==> src/rtl/demux_collect_pkg.sv <==
// Shared constants and state type for the demux_collect beat distributor.
package demux_pkg;

  localparam int DATA_W = 4;
  localparam int NCH    = 4;
  localparam int SEL_W  = 2;

  typedef enum logic {
    COLLECT = 1'b0,
    HOLD    = 1'b1
  } state_t;

  function automatic logic [NCH-1:0] chan_onehot(input logic [SEL_W-1:0] idx);
    logic [NCH-1:0] v;
    v      = '0;
    v[idx] = 1'b1;
    return v;
  endfunction

endpackage

==> src/rtl/demux_collect_if.sv <==
// Beat input, frame output and handshake bundle for demux_collect.
interface demux_collect_if;
  import demux_pkg::*;

  logic [DATA_W-1:0] din;
  logic              din_valid;
  logic              din_ready;
  logic [SEL_W-1:0]  sel;
  logic              clr;
  logic [DATA_W-1:0] q0;
  logic [DATA_W-1:0] q1;
  logic [DATA_W-1:0] q2;
  logic [DATA_W-1:0] q3;
  logic [NCH-1:0]    q_mask;
  logic              frame_valid;
  logic              frame_ack;

  modport master (
    output din, din_valid, sel, clr, frame_ack,
    input  din_ready, q0, q1, q2, q3, q_mask, frame_valid
  );

  modport slave (
    input  din, din_valid, sel, clr, frame_ack,
    output din_ready, q0, q1, q2, q3, q_mask, frame_valid
  );

endinterface

==> src/rtl/demux_collect.sv <==
// Distributes 4-bit beats into four channel registers and holds the full frame until acked.
// Optional macro DEMUX_AUTO_SEL_EN: destination comes from an internal wrapping pointer instead of sel.
//
// state   | meaning
// COLLECT | accepting beats, filling channels until all four are written
// HOLD    | full frame presented on q0..q3, waiting for frame_ack
module demux_collect
  import demux_pkg::*;
(
  input logic         clk,
  input logic         rstn,
  demux_collect_if.slave bus
);

  state_t            r_state;
  logic [DATA_W-1:0] r_q [NCH];
  logic [NCH-1:0]    r_mask;
  logic              r_frame_valid;

  logic [SEL_W-1:0]  w_dest;
  logic [NCH-1:0]    w_mask_nxt;
  logic              w_accept;

`ifdef DEMUX_AUTO_SEL_EN
  logic [SEL_W-1:0]  r_ptr;
  assign w_dest = r_ptr;
`else
  assign w_dest = bus.sel;
`endif

  // clr wins over a simultaneous beat, so it also blocks acceptance
  assign w_accept   = bus.din_valid && (r_state == COLLECT) && !bus.clr;
  assign w_mask_nxt = r_mask | chan_onehot(w_dest);

  always_ff @(posedge clk or negedge rstn) begin
    if (!rstn) begin
      r_state       <= COLLECT;
      r_mask        <= '0;
      r_frame_valid <= 1'b0;
      for (int i = 0; i < NCH; i++) r_q[i] <= '0;
`ifdef DEMUX_AUTO_SEL_EN
      r_ptr         <= '0;
`endif
    end else if (bus.clr) begin
      r_state       <= COLLECT;
      r_mask        <= '0;
      r_frame_valid <= 1'b0;
      for (int i = 0; i < NCH; i++) r_q[i] <= '0;
`ifdef DEMUX_AUTO_SEL_EN
      r_ptr         <= '0;
`endif
    end else begin
      case (r_state)
        COLLECT: begin
          if (w_accept) begin
            r_q[w_dest] <= bus.din;
            r_mask      <= w_mask_nxt;
`ifdef DEMUX_AUTO_SEL_EN
            r_ptr       <= r_ptr + 1'b1;
`endif
            if (&w_mask_nxt) begin
              r_state       <= HOLD;
              r_frame_valid <= 1'b1;
            end
          end
        end
        HOLD: begin
          if (bus.frame_ack) begin
            r_state       <= COLLECT;
            r_mask        <= '0;
            r_frame_valid <= 1'b0;
`ifdef DEMUX_AUTO_SEL_EN
            r_ptr         <= '0;
`endif
          end
        end
        default: r_state <= COLLECT;
      endcase
    end
  end

  assign bus.din_ready   = (r_state == COLLECT);
  assign bus.q0          = r_q[0];
  assign bus.q1          = r_q[1];
  assign bus.q2          = r_q[2];
  assign bus.q3          = r_q[3];
  assign bus.q_mask      = r_mask;
  assign bus.frame_valid = r_frame_valid;

endmodule
==> src/flat_wrapper.sv <==
// flat-port wrapper written by rule: the top's interface ports become plain ports
module demux_collect_flat import demux_pkg::*;
  (clk, rstn, bus_din, bus_din_valid, bus_sel, bus_clr, bus_frame_ack, bus_din_ready, bus_q0, bus_q1, bus_q2, bus_q3, bus_q_mask, bus_frame_valid);
  demux_collect_if bus_i ();
  input logic clk;
  input logic rstn;
  input wire logic [$bits(bus_i.din)-1:0] bus_din;
  input wire logic [$bits(bus_i.din_valid)-1:0] bus_din_valid;
  input wire logic [$bits(bus_i.sel)-1:0] bus_sel;
  input wire logic [$bits(bus_i.clr)-1:0] bus_clr;
  input wire logic [$bits(bus_i.frame_ack)-1:0] bus_frame_ack;
  output wire logic [$bits(bus_i.din_ready)-1:0] bus_din_ready;
  output wire logic [$bits(bus_i.q0)-1:0] bus_q0;
  output wire logic [$bits(bus_i.q1)-1:0] bus_q1;
  output wire logic [$bits(bus_i.q2)-1:0] bus_q2;
  output wire logic [$bits(bus_i.q3)-1:0] bus_q3;
  output wire logic [$bits(bus_i.q_mask)-1:0] bus_q_mask;
  output wire logic [$bits(bus_i.frame_valid)-1:0] bus_frame_valid;
  assign bus_i.din = bus_din;
  assign bus_i.din_valid = bus_din_valid;
  assign bus_i.sel = bus_sel;
  assign bus_i.clr = bus_clr;
  assign bus_i.frame_ack = bus_frame_ack;
  assign bus_din_ready = bus_i.din_ready;
  assign bus_q0 = bus_i.q0;
  assign bus_q1 = bus_i.q1;
  assign bus_q2 = bus_i.q2;
  assign bus_q3 = bus_i.q3;
  assign bus_q_mask = bus_i.q_mask;
  assign bus_frame_valid = bus_i.frame_valid;
  demux_collect u_core (.clk(clk), .rstn(rstn), .bus(bus_i));
endmodule
==> config.mk <==
export PLATFORM = ihp-sg13g2
export DESIGN_NAME = demux_collect_flat
export DESIGN_NICKNAME = d
export VERILOG_FILES = /design/src/rtl/demux_collect_pkg.sv /design/src/rtl/demux_collect_if.sv /design/src/rtl/demux_collect.sv /design/src/flat_wrapper.sv
export SDC_FILE = /design/constraint.sdc
export NUM_CORES = 1
export LEC_CHECK = 0
export ABC_AREA = 1
export ABC_CLOCK_PERIOD_IN_PS = 1400
export BUFFER_PORTS_ARGS = -buffer_cell sg13g2_buf_1
export CAP_MARGIN = 20
export CORE_AREA = 18 18 81 84
export CTS_BUF_LIST = sg13g2_buf_16
export DETAILED_ROUTE_END_ITERATION = 8
export DIE_AREA = 0 0 99 102
export PLACE_DENSITY = 0.71
export SYNTH_ARGS = -nofsm -noshare
export SYNTH_HDL_FRONTEND = slang
export SYNTH_SLANG_ARGS = --single-unit
==> constraint.sdc <==
create_clock -name clk -period 1.4 [get_ports clk]
set_input_delay 0.07 -clock clk [delete_from_list [all_inputs] [get_ports clk]]
set_output_delay 0.07 -clock clk [all_outputs]
set_load 0.1 [all_outputs]
Yosys cells after proc, flatten, opt, wreduce, memory -nomap -nowiden --
Cells that the tools add are included.
Storage, ports and cells: flip-flop bits (word level) 22, input port bits 11, output and inout bits 22, logic and storage cells 50
Cells by class: $lt $le $gt $ge 4, eq/ne operators 4, multiplexer cells 22, bitwise logic cells 3, reduce and logical (&&, ||, !) cells 10
Operators with widths (number):
- 16-bit two-way mux | 3
- 16-bit bitwise mux | 1
- 4-bit two-way mux | 4
- 1-bit two-way mux | 9
- 4-bit demux with 2-bit select | 1
- 4-bit one-hot mux with 2 select lines | 1
- 3-bit by 2-bit != test with 1-bit output, second input constant | 2
- 1-bit logical AND | 4
- 4-bit OR | 1
- 1-bit one-hot mux with 2 select lines | 2
- 2-bit AND reduction | 2
- 4-bit AND reduction | 1
- 3-bit greater-or-equal comparator, second input constant | 1
- 2-bit by 3-bit < comparator with 1-bit output, second input constant | 1
- 3-bit by 1-bit < comparator with 1-bit output, second input constant | 1
- 3-bit != test, second input constant | 1
- 2-bit NOT with 3-bit output | 1
- 3-bit AND reduction | 1
- 1-bit demux with 2-bit select | 1
- 2-bit by 1-bit greater-or-equal comparator with 1-bit output, second input constant | 1
- 2-bit != test, second input constant | 1
- 2-bit nonzero test | 1
- 1-bit zero test | 1
- 1-bit NOT | 1

Longest topological paths before layout --
Gate-level depths: netlist of the first run.
word-level depth 10, depth in mapped cells 6, gate-level depth less buffers 6

Worst setup path after synthesis of the first run --
OpenSTA, ideal clock, no wires.
path kind reg2reg, start point register u_core.r_mask[0] (netlist: u_core.bus.q_mask[0]), end point register u_core.r_frame_valid (netlist: u_core.bus.frame_valid), library setup time 124 ps, arrival 811 ps, data required time 1276 ps, path slack 465 ps, stages on the path, launching flop included 5, path buffers 0, clock period less this slack 935 ps, path through dfrbpq_1 > nor2_1 > nor2_1 > nand3_1 > a21oi_1
On the way: cells in the longest elaborated chain, start to end 4
RTL lines:
- start: declaration | line demux_collect.sv:17 | logic [NCH-1:0] r_mask;
- start signal: assignment | line demux_collect.sv:57 | r_mask <= w_mask_nxt;
- 4-bit OR | line demux_collect.sv:33 | assign w_mask_nxt = r_mask | chan_onehot(w_dest);
- 4-bit AND reduction | line demux_collect.sv:61 | if (&w_mask_nxt) begin
- 3-bit by 2-bit != test with 1-bit output (no source line)
- 3-bit AND reduction (no source line)
- end signal: assignment | line demux_collect.sv:39 | r_frame_valid <= 1'b0;
- end signal: assignment | line demux_collect.sv:63 | r_frame_valid <= 1'b1;
- end signal: assignment | line demux_collect.sv:71 | r_frame_valid <= 1'b0;
- end: declaration | line demux_collect.sv:18 | logic r_frame_valid;
Every way passes these cells. A chain may end at the register's enable or synchronous reset.

Worst setup path after layout of the first run --
start point register u_core.r_state, end point register u_core.r_q (netlist bit u_core.bus.q0[1])
On the way: cells in the longest elaborated chain, start to end 5, elaborated cells between the ends (all ways) 6, classes of those cells eq/ne: 1; bitwise: 1; reduce/logical: 4
RTL lines:
- start: declaration | line demux_collect.sv:15 | state_t r_state;
- start signal: assignment | line demux_collect.sv:37 | r_state <= COLLECT;
- start signal: assignment | line demux_collect.sv:45 | r_state <= COLLECT;
- start signal: assignment | line demux_collect.sv:62 | r_state <= HOLD;
- 1-bit NOT | line demux_collect.sv:32 | assign w_accept = bus.din_valid && (r_state == COLLECT) && !bus.clr;
- 1-bit logical AND (2 in a row) | line demux_collect.sv:32
- 2-bit nonzero test (no source line)
- 2-bit AND reduction (no source line) *
- end signal: indexed assignment | line demux_collect.sv:56 | r_q[w_dest] <= bus.din;
- end: declaration | line demux_collect.sv:16 | logic [DATA_W-1:0] r_q [NCH];
Mark *: on every way between the ends. The rest lies on a longest branch, timed or not.

==> impl_metrics.yaml, run 1 <==
final_layout:
  layout_commonest_cell: "buf_1"
  drive_above_1_share_pct: 5.594
  layout.nets: 154
  multi_input_comb_area_um2: 567.9
  area_growth_pct: 28.28
  diodes: 0
  final.fill_count: 231
  regArea_mm2: 0.001078
  final_cell_mix: "buf_1 (34), nand2_1 (26), dfrbpq_1 (22), o21ai_1 (16), nor2_1 (11)"
sta:
  period_needed_ns: 0.8577
  finalMaxSlewViolations: 0
  maxSlewHeadroom_pct: 82.94
  worst_pin_slew_ns: 0.4279
  fin_crit_sh_pct: 61.27
  fin_ws_ns: 0.5423
  max_freq_mhz: 1166
  tns_ns: 0
  drv_fanout: 0
  rsz0062_at_grt: "false"
  hold_violations: 0
  setup_viol: 0
  finalClockSkew_ns: 0.0006627
synth:
  synthTopCellsByArea: "dfrbpq_1 (63%), nand2_1 (11%), o21ai_1 (8.5%), nor2_1 (4.7%), a21oi_1 (3.7%)"
  syn-cell-area_mm2: 0.001713
  syn_inst: 102
  syn-num-nets: 113
  synth_top_area_cell: "dfrbpq_1"
  ys_types: 11
  synth_top_area_share_pct: 62.92
  syn_area_per_cell_um2: 16.79
  synth_seq_cells: 22
  ys_seq_area_share_pct: 62.92
  yosys_warnings: 1
drt:
  drc_errors: 0
  drtIter0Drc: 60
  dr.pass1.iters: 4
  vias: 788
  metal3_wirelength_mm: 1.629
  wl_metal4_um: 78
  via_per_inst: 5.510
  wl_metal2_mm: 1.689
  highest_layer: "Metal4"
  wl_per_cell_um: 23.75
  postRouteAntennaNets: 0
  wl_mm: 3.396
floorplan:
  tap_cells: 0
  dieWidth_um: 99
  start_util_pct: 42.71
  die_y_um: 102
  num_rows: 17
  die_area_mm2: 0.01010
  pin_count: 33
  core_area_mm2: 0.004010
setup_path:
  crit_path_cell_trace: "inv_4, nand3_1, inv_2, a21oi_1, nand2_1, o21ai_1"
  cp_max_fo: 7
  required_ns: 1.39
  end_kind: "flop"
  path_class: "reg -> reg"
  slowest_delay_ns: 0.20
  path_buf_inv: 2
  start_kind: "flop"
  arrival_ns: 0.85
  cpLargestDelayFamily: "compound AO/OA/AOI/OAI gates"
  slowest_stage: "dfrbpq_1"
clock_tree:
  cts_root_buffer: "buf_16"
  clock_latency_ns: 0.13
  cts.reportedPaths.clkPinSlew_ns: 0.02
  cts_sinks: 22
  clockBufferDepth: 2
  cts_tree: "done"
  post_cts_resized: 0
  postCtsSetupRepairBufs: 0
  cts-hold-fix-buffers: 0
  cts_made_buffers: 5
  htreeDepth: 2
grt:
  grt.overflow.total: 0
  antenna_found_initial: 0
  grt_pass1_wl_mm: 5.457
  grt_pass1_vias: 862
  grt_util_all_layers_pct: 5.121
  grt_max_degree: 9
status:
  outcome: "completed"
placement:
  dp_hpwl_mm: 2.752
  gp_congestion: 0.4989
  port_buffers: 32
  preCtsSetupSlack_ns: 0.5470
pwr:
  p_per_area_mw_per_mm2: 774.0
  ir_worst_vdd_mv: 2.962
  p_leak_uw: 0.1250
min_path:
  hp-class: "in -> reg"
job:
  maxCapViolCount: 0
[metal layers]
layer,GRT usage (%),up-vias
Metal5,0,-
Metal4,0,0
Metal3,8.733,11
Metal2,12.04,345
Metal1,-,432
[through the flow]
step | hold WS, ns | std cells | cell area [um2] | utilization (%) | power, uW
after floorplan | 0.1670 | 102 | 1713 | - | 956.9
after global placement | 0.2795 | 136 | 1960 | 48.87 | 990.9
after CTS | 0.1629 | 143 | 2197 | 54.80 | 1709
after global routing | 0.1847 | 143 | 2197 | 54.80 | 1749
final | 0.1668 | 143 | 2197 | 54.80 | 1701
after detailed placement | 0.2813 | 136 | 1960 | 48.87 | 992.0
[cell families after synthesis]
kind of cell / synth area share (%)
simple gates: 20.97
compound gates: 12.18
flops: 62.92
buf+inv: 3.919
[final cells by class]
class	count	share of cell area, %
Inverter	10	3.055
Multi-Input combinational cell	70	25.85
Timing Repair Buffer	34	11.23
Clock buffer	5	10.32
Clock inverter	2	0.4955
Sequential cell	22	49.05
[worst paths after layout]
check                                        startpoint                                 end  slack [ns]  cells past startpoint
setup / recovery               u_core.r_state$_DFF_PN0_        u_core.bus.q0[1]$_DFFE_PN0P_        0.54                      6
hold / removal                            bus_frame_ack            u_core.r_state$_DFF_PN0_        0.17                      4
setup reg to reg               u_core.r_state$_DFF_PN0_        u_core.bus.q0[1]$_DFFE_PN0P_        0.54                      6
hold reg to reg            u_core.bus.q2[1]$_DFFE_PN0P_        u_core.bus.q2[1]$_DFFE_PN0P_        0.28                      2
max in group asynchronous                          rstn        u_core.bus.q2[0]$_DFFE_PN0P_        0.82                      2
min in group asynchronous                          rstn  u_core.bus.frame_valid$_DFFE_PN0P_        0.27                      1
[where the power goes]
part           internal, uW  total (uW)  switching (uW)
Clock                   524         715             191
Combinational          19.7         111            91.5
Sequential              870         875            4.87
Total                  1410        1700             287
[worst reg2reg max path: cells and delay by family, from the launching register on]
kind,cells,stage delay [ns]
and+or+nand+nor,2,0.17
AOI/OAI and AO/OA,2,0.24
buffers and inverters,2,0.11
DFF,1,0.20
[state kept, by name, summed over array words and instances (netlist names)]
register                cells
u_core.bus.q1               4
u_core.bus.q_mask           4
u_core.bus.q0               4
u_core.r_state              1
u_core.bus.frame_valid      1
u_core.bus.q2               4
u_core.bus.q3               4
[cell usage after synthesis, drive strengths merged]
library cell,count
nor3,5
nor2b,2
nand3,3
nor2,11
dfrbpq,22
a21oi,7
inv,10
o21ai,16
nand2,26
Note: power is estimated with default switching activity, not from simulation.
==> run 2, diff against run 1 <==
--- a/config.mk
+++ b/config.mk
@@ -6,7 +6,7 @@
 export NUM_CORES = 1
 export LEC_CHECK = 0
 export ABC_AREA = 1
-export ABC_CLOCK_PERIOD_IN_PS = 1400
+export ABC_CLOCK_PERIOD_IN_PS = 800
 export BUFFER_PORTS_ARGS = -buffer_cell sg13g2_buf_1
 export CAP_MARGIN = 20
 export CORE_AREA = 18 18 81 84
==> constraint.sdc (replaced) <==
create_clock -name clk -period 0.8 [get_ports clk]
set_input_delay 0.04 -clock clk [delete_from_list [all_inputs] [get_ports clk]]
set_output_delay 0.04 -clock clk [all_outputs]
set_load 0.1 [all_outputs]
==> impl_metrics.yaml, run 2 (same netlist as run 1, synthesis figures left out) <==
pwr:
  p_per_area_mw_per_mm2: 1272
  pwr-share-seq_pct: 51.0
  swShare_pct: 17.22
  internal-power_uw: 2493
  power.total_uw: 3012
  combPwrFrac_pct: 7.1
  ir_worst_vdd_mv: 6.722
  switching_power_uw: 518.5
  p_leak_uw: 0.1194
  power_frac_clock_pct: 41.9
setup_path:
  r2r_cells: 6
  start_kind: "flop"
  startpoint: "u_core.r_state$_DFF_PN0_"
  end_kind: "flop"
  cp_max_fo: 7
  rr_endpoint: "u_core.bus.q0[2]$_DFFE_PN0P_"
  required_ns: 0.81
  r2r_start: "u_core.r_state$_DFF_PN0_"
  arrival_ns: 0.82
  rrSetupSlack_ns: -0.01
  path_class: "reg -> reg"
floorplan:
  pin_count: 33
  dieWidth_um: 99
  start_util_pct: 42.71
  num_rows: 17
  die_area_mm2: 0.01010
  tap_cells: 0
  core_area_mm2: 0.004010
  die_y_um: 102
grt:
  grt_pass1_vias: 833
  grt_util_all_layers_pct: 5.330
  antenna_found_initial: 0
  grt_max_degree: 9
  grt.overflow.total: 0
  grt_pass1_wl_mm: 5.558
final_layout:
  final_cell_mix: "nand2_1 (19), buf_2 (19), dfrbpq_1 (17), o21ai_1 (16), buf_1 (16)"
  layout.nets: 160
  utilization_pct: 59.05
  drive_above_1_share_pct: 31.33
  area_growth_pct: 38.24
  final-instance-count-excl-fill: 150
  diodes: 0
drt:
  wl_per_cell_um: 24.09
  via_per_inst: 5.580
  drc_errors: 0
  postRouteAntennaNets: 0
  vias: 837
  dr.pass1.iters: 4
  drtIter0Drc: 64
  wl_mm: 3.614
placement:
  gp_congestion: 0.5094
  preCtsSetupSlack_ns: -0.01953
  dp_cells: 139
  port_buffers: 32
  dp_hpwl_mm: 2.931
job:
  maxCapViolCount: 0
sta:
  period_needed_ns: 0.8117
  worst_pin_slew_ns: 0.2214
  hold_violations: 0
  fin_ws_ns: -0.01173
  finalClockSkew_ns: 0.0009806
  drv_fanout: 0
  fin_crit_sh_pct: 101.5
  tns_ns: -0.02165
  finalMaxSlewViolations: 0
  setup_viol: 3
  max_freq_mhz: 1232
  rsz0062_at_grt: "true"
  maxSlewHeadroom_pct: 91.17
clock_tree:
  cts_sinks: 22
  cts_tree: "done"
  cts_root_buffer: "buf_16"
  htreeDepth: 2
  cts_made_buffers: 5
  clockBufferDepth: 2
  clock_latency_ns: 0.13
  cts.reportedPaths.clkPinSlew_ns: 0.02
status:
  violations: "setup timing"
  outcome: "complete, but fails checks"
min_path:
  hp-start: "bus_frame_ack"
  hold-path-endpoint: "u_core.r_state$_DFF_PN0_"
  hp-class: "in -> reg"
  min_path_cells: 4
## run 2: changes by cell type in the layout (fill, tap and decap cells not counted)
cell	change
buf_2	+19
buf_1	-18
nand2_1	-7
nand2_2	+7
buf_4	+5
dfrbpq_1	-5
dfrbpq_2	+5
a21oi_1	-3
a21oi_2	+3
inv_1	+1
## run 2: area by class of cell
type	instances	area, um2
sequential	22	1087
inverter	10	67.13
clock buffer	5	226.8
timing repair buffer	40	361.1
multi-input combinational	70	609.6
clock inverter	3	16.33
fill	213	1642
## run 2: metal layers
metal / wire length (um) / track usage, % / vias to the layer above
Metal5: 26 / 0 / -
Metal4: 107 / 0 / 2
Metal3: 1640 / 8.473 / 23
Metal2: 1841 / 13.31 / 366
Metal1: - / - / 446
## run 2: worst max-delay path by stage
| stage | endpoint | slack (ns) | depth (start not counted) |
|---|---|---|---|
| 4_1_cts | u_core.bus.q3[1]$_DFFE_PN0P_ | -0.007 | 5 |
| 5_1_grt | u_core.bus.q3[2]$_DFFE_PN0P_ | -0.06 | 5 |
| 2_1_floorplan | u_core.bus.q0[3]$_DFFE_PN0P_ | -0.01 | 6 |
| 6_report | u_core.bus.q0[2]$_DFFE_PN0P_ | -0.01 | 6 |
| 3_5_place_dp | u_core.bus.q1[0]$_DFFE_PN0P_ | -0.02 | 5 |
| 3_3_place_gp | u_core.bus.q1[1]$_DFFE_PN0P_ | 0.03 | 5 |
## run 2: repair_timing
action | CTS | global route
setup buffers | 1 | 2
endpoints found under the setup margin | 9 | 14
resized for setup | 7 | 4
pin swaps | 2 | 5
hold buffers | 0 | 0
## run 2: per-stage QoR
| stage | hold slack [ns] | cell area [um2] |
|---|---|---|
| floorplan | 0.1370 | 1720 |
| global placement | 0.2797 | 2059 |
| detailed placement | 0.2781 | 2059 |
| CTS | 0.1352 | 2339 |
| global route | 0.1639 | 2368 |
| finish | 0.1440 | 2368 |
## run 2: power groups by stage
stage	logic, uW	clock network, uW	registers [uW]
floorplan	51.2	0	1630
global placement	204	0	1540
detailed placement	207	0	1550
CTS	214	1280	1530
global route	231	1310	1540
finish	215	1260	1540
## run 2: worst max-delay path, cell delays in order (launching register included)
cell	delay [ns]
dfrbpq_2	0.19
inv_4	0.03
nand3_1	0.11
inv_2	0.13
a21oi_2	0.13
nand2_1	0.06
o21ai_1	0.04
==> run 3, diff against run 2 <==
--- a/config.mk
+++ b/config.mk
@@ -14,6 +14,7 @@
 export DETAILED_ROUTE_END_ITERATION = 8
 export DIE_AREA = 0 0 99 102
 export PLACE_DENSITY = 0.71
+export SKIP_CTS_REPAIR_TIMING = 1
 export SYNTH_ARGS = -nofsm -noshare
 export SYNTH_HDL_FRONTEND = slang
 export SYNTH_SLANG_ARGS = --single-unit
==> impl_metrics.yaml, run 3 (same netlist as run 1, synthesis figures left out) <==
floorplan:
  start_util_pct: 42.71
  tap_cells: 0
  die_area_mm2: 0.01010
  dieWidth_um: 99
  num_rows: 17
  die_y_um: 102
  pin_count: 33
  core_area_mm2: 0.004010
drt:
  drtIter0Drc: 47
  vias: 825
  wl_mm: 3.672
  wl_per_cell_um: 24.32
  dr.pass1.iters: 4
  via_per_inst: 5.464
  drc_errors: 0
  postRouteAntennaNets: 0
sta:
  period_needed_ns: 0.8394
  fin_ws_ns: -0.03938
  max_freq_mhz: 1191
  rsz0062_at_grt: "true"
  finalClockSkew_ns: 0.001530
  finalMaxSlewViolations: 0
  worst_pin_slew_ns: 0.2214
  maxSlewHeadroom_pct: 91.17
  hold-worst-slack_ns: 0.1482
  fin_crit_sh_pct: 104.9
  hold_violations: 0
  setup_viol: 6
  drv_fanout: 0
setup_path:
  required_ns: 0.81
  slowest_stage: "dfrbpq_2"
  start_kind: "flop"
  cp.depth: 7
  crit_path_cell_trace: "inv_4, buf_1, nor3_1, nor2b_1, buf_1, nor2_1, nor3_2"
  crit_top_cell: "buf_1"
  r2r_start: "u_core.r_state$_DFF_PN0_"
  rr_endpoint: "u_core.bus.q_mask[1]$_DFFE_PN0P_"
  path_class: "reg -> reg"
  end_kind: "flop"
  r2r_cells: 7
  rrSetupSlack_ns: -0.04
  cp_max_fo: 3
  arrival_ns: 0.85
  path_buf_inv: 3
  cpLargestDelayFamily: "simple AND/OR/NAND/NOR gates"
  slowest_delay_ns: 0.19
final_layout:
  final.fill_count: 216
  regArea_mm2: 0.001087
  final_cell_mix: "buf_2 (19), nand2_1 (18), buf_1 (17), dfrbpq_1 (17), o21ai_1 (16)"
  multi_input_comb_area_um2: 620.5
  diodes: 0
  layout.nets: 161
  layout_commonest_cell: "buf_2"
  drive_above_1_share_pct: 32.45
  area_growth_pct: 39.30
clock_tree:
  cts_root_buffer: "buf_16"
  cts_made_buffers: 5
  clockBufferDepth: 2
  cts_tree: "done"
  cts_sinks: 22
  cts.reportedPaths.clkPinSlew_ns: 0.02
  htreeDepth: 2
  clock_latency_ns: 0.13
pwr:
  p_leak_uw: 0.1173
  p_per_area_mw_per_mm2: 1263
  ir_worst_vdd_mv: 6.715
  power.total_uw: 3015
status:
  violations: "setup timing"
  outcome: "complete, but fails checks"
grt:
  grt_max_degree: 9
  grt_util_all_layers_pct: 5.298
  antenna_found_initial: 0
  grt_pass1_wl_mm: 5.500
  grt_pass1_vias: 832
  grt.overflow.total: 0
placement:
  port_buffers: 32
  dp_hpwl_mm: 2.931
  gp_congestion: 0.5094
min_path:
  hp-class: "in -> reg"
  min_path_cells: 4
  hold-path-endpoint: "u_core.r_state$_DFF_PN0_"
  hp-start: "bus_frame_ack"
job:
  maxCapViolCount: 0
==> run 3: cell types whose count changed in the layout (fill, tap and decap cells not counted) <==
cell,delta
buf_1,+1
nand2_1,-1
nand2_2,+1
nor3_1,-1
nor3_2,+1
==> run 3: worst max-delay path by stage <==
stage                        startpoint                               end  slack (ns)
4_1_cts        u_core.r_state$_DFF_PN0_      u_core.bus.q3[1]$_DFFE_PN0P_       -0.04
5_1_grt        u_core.r_state$_DFF_PN0_      u_core.bus.q3[2]$_DFFE_PN0P_       -0.07
6_report       u_core.r_state$_DFF_PN0_  u_core.bus.q_mask[1]$_DFFE_PN0P_       -0.04
3_5_place_dp   u_core.r_state$_DFF_PN0_      u_core.bus.q1[0]$_DFFE_PN0P_       -0.02
3_3_place_gp   u_core.r_state$_DFF_PN0_      u_core.bus.q1[1]$_DFFE_PN0P_        0.03
2_1_floorplan  u_core.r_state$_DFF_PN0_      u_core.bus.q0[3]$_DFFE_PN0P_       -0.01
==> run 3: report_power, final <==
| group | switching, uW | internal [uW] |
|---|---|---|
| clock network | 341 | 920 |
| registers | 9.69 | 1530 |
| logic | 170 | 48.2 |
==> run 3: metrics by stage <==
step                setup TNS (ns)  setup WS, ns  util (%)  std cells  cell area, um2
floorplan                  -0.1690      -0.01422         -        102            1720
global placement                 0       0.02893     51.36        139            2059
detailed placement        -0.05460      -0.01953     51.36        139            2059
CTS                        -0.1296      -0.03695     57.42        147            2302
finish                    -0.06262      -0.03938     59.50        151            2386
global route               -0.7934      -0.07311     59.50        151            2386
==> run 3: per-layer routing <==
metal	wire (um)	GRT usage, %	vias up
Metal4	37	0	0
Metal2	1985	13.16	370
Metal1	-	-	446
Metal3	1649	8.473	9
Metal5	0	0	-
==> run 3: area by class of cell <==
| cell class | instances | area share (%) |
|---|---|---|
| clock inverters | 3 | 0.6844 |
| inverters | 10 | 2.814 |
| multi-input cells | 70 | 26.01 |
| clock buffers | 5 | 9.506 |
| repair buffers | 41 | 15.44 |
| flip-flops and latches | 22 | 45.55 |
==> run 3: worst register-to-register path, delay by kind of cell, from the launching register on <==
family	cells	stage delay, ns
buffers and inverters	3	0.18
flip-flops	1	0.19
AND/OR/NAND/NOR	4	0.34
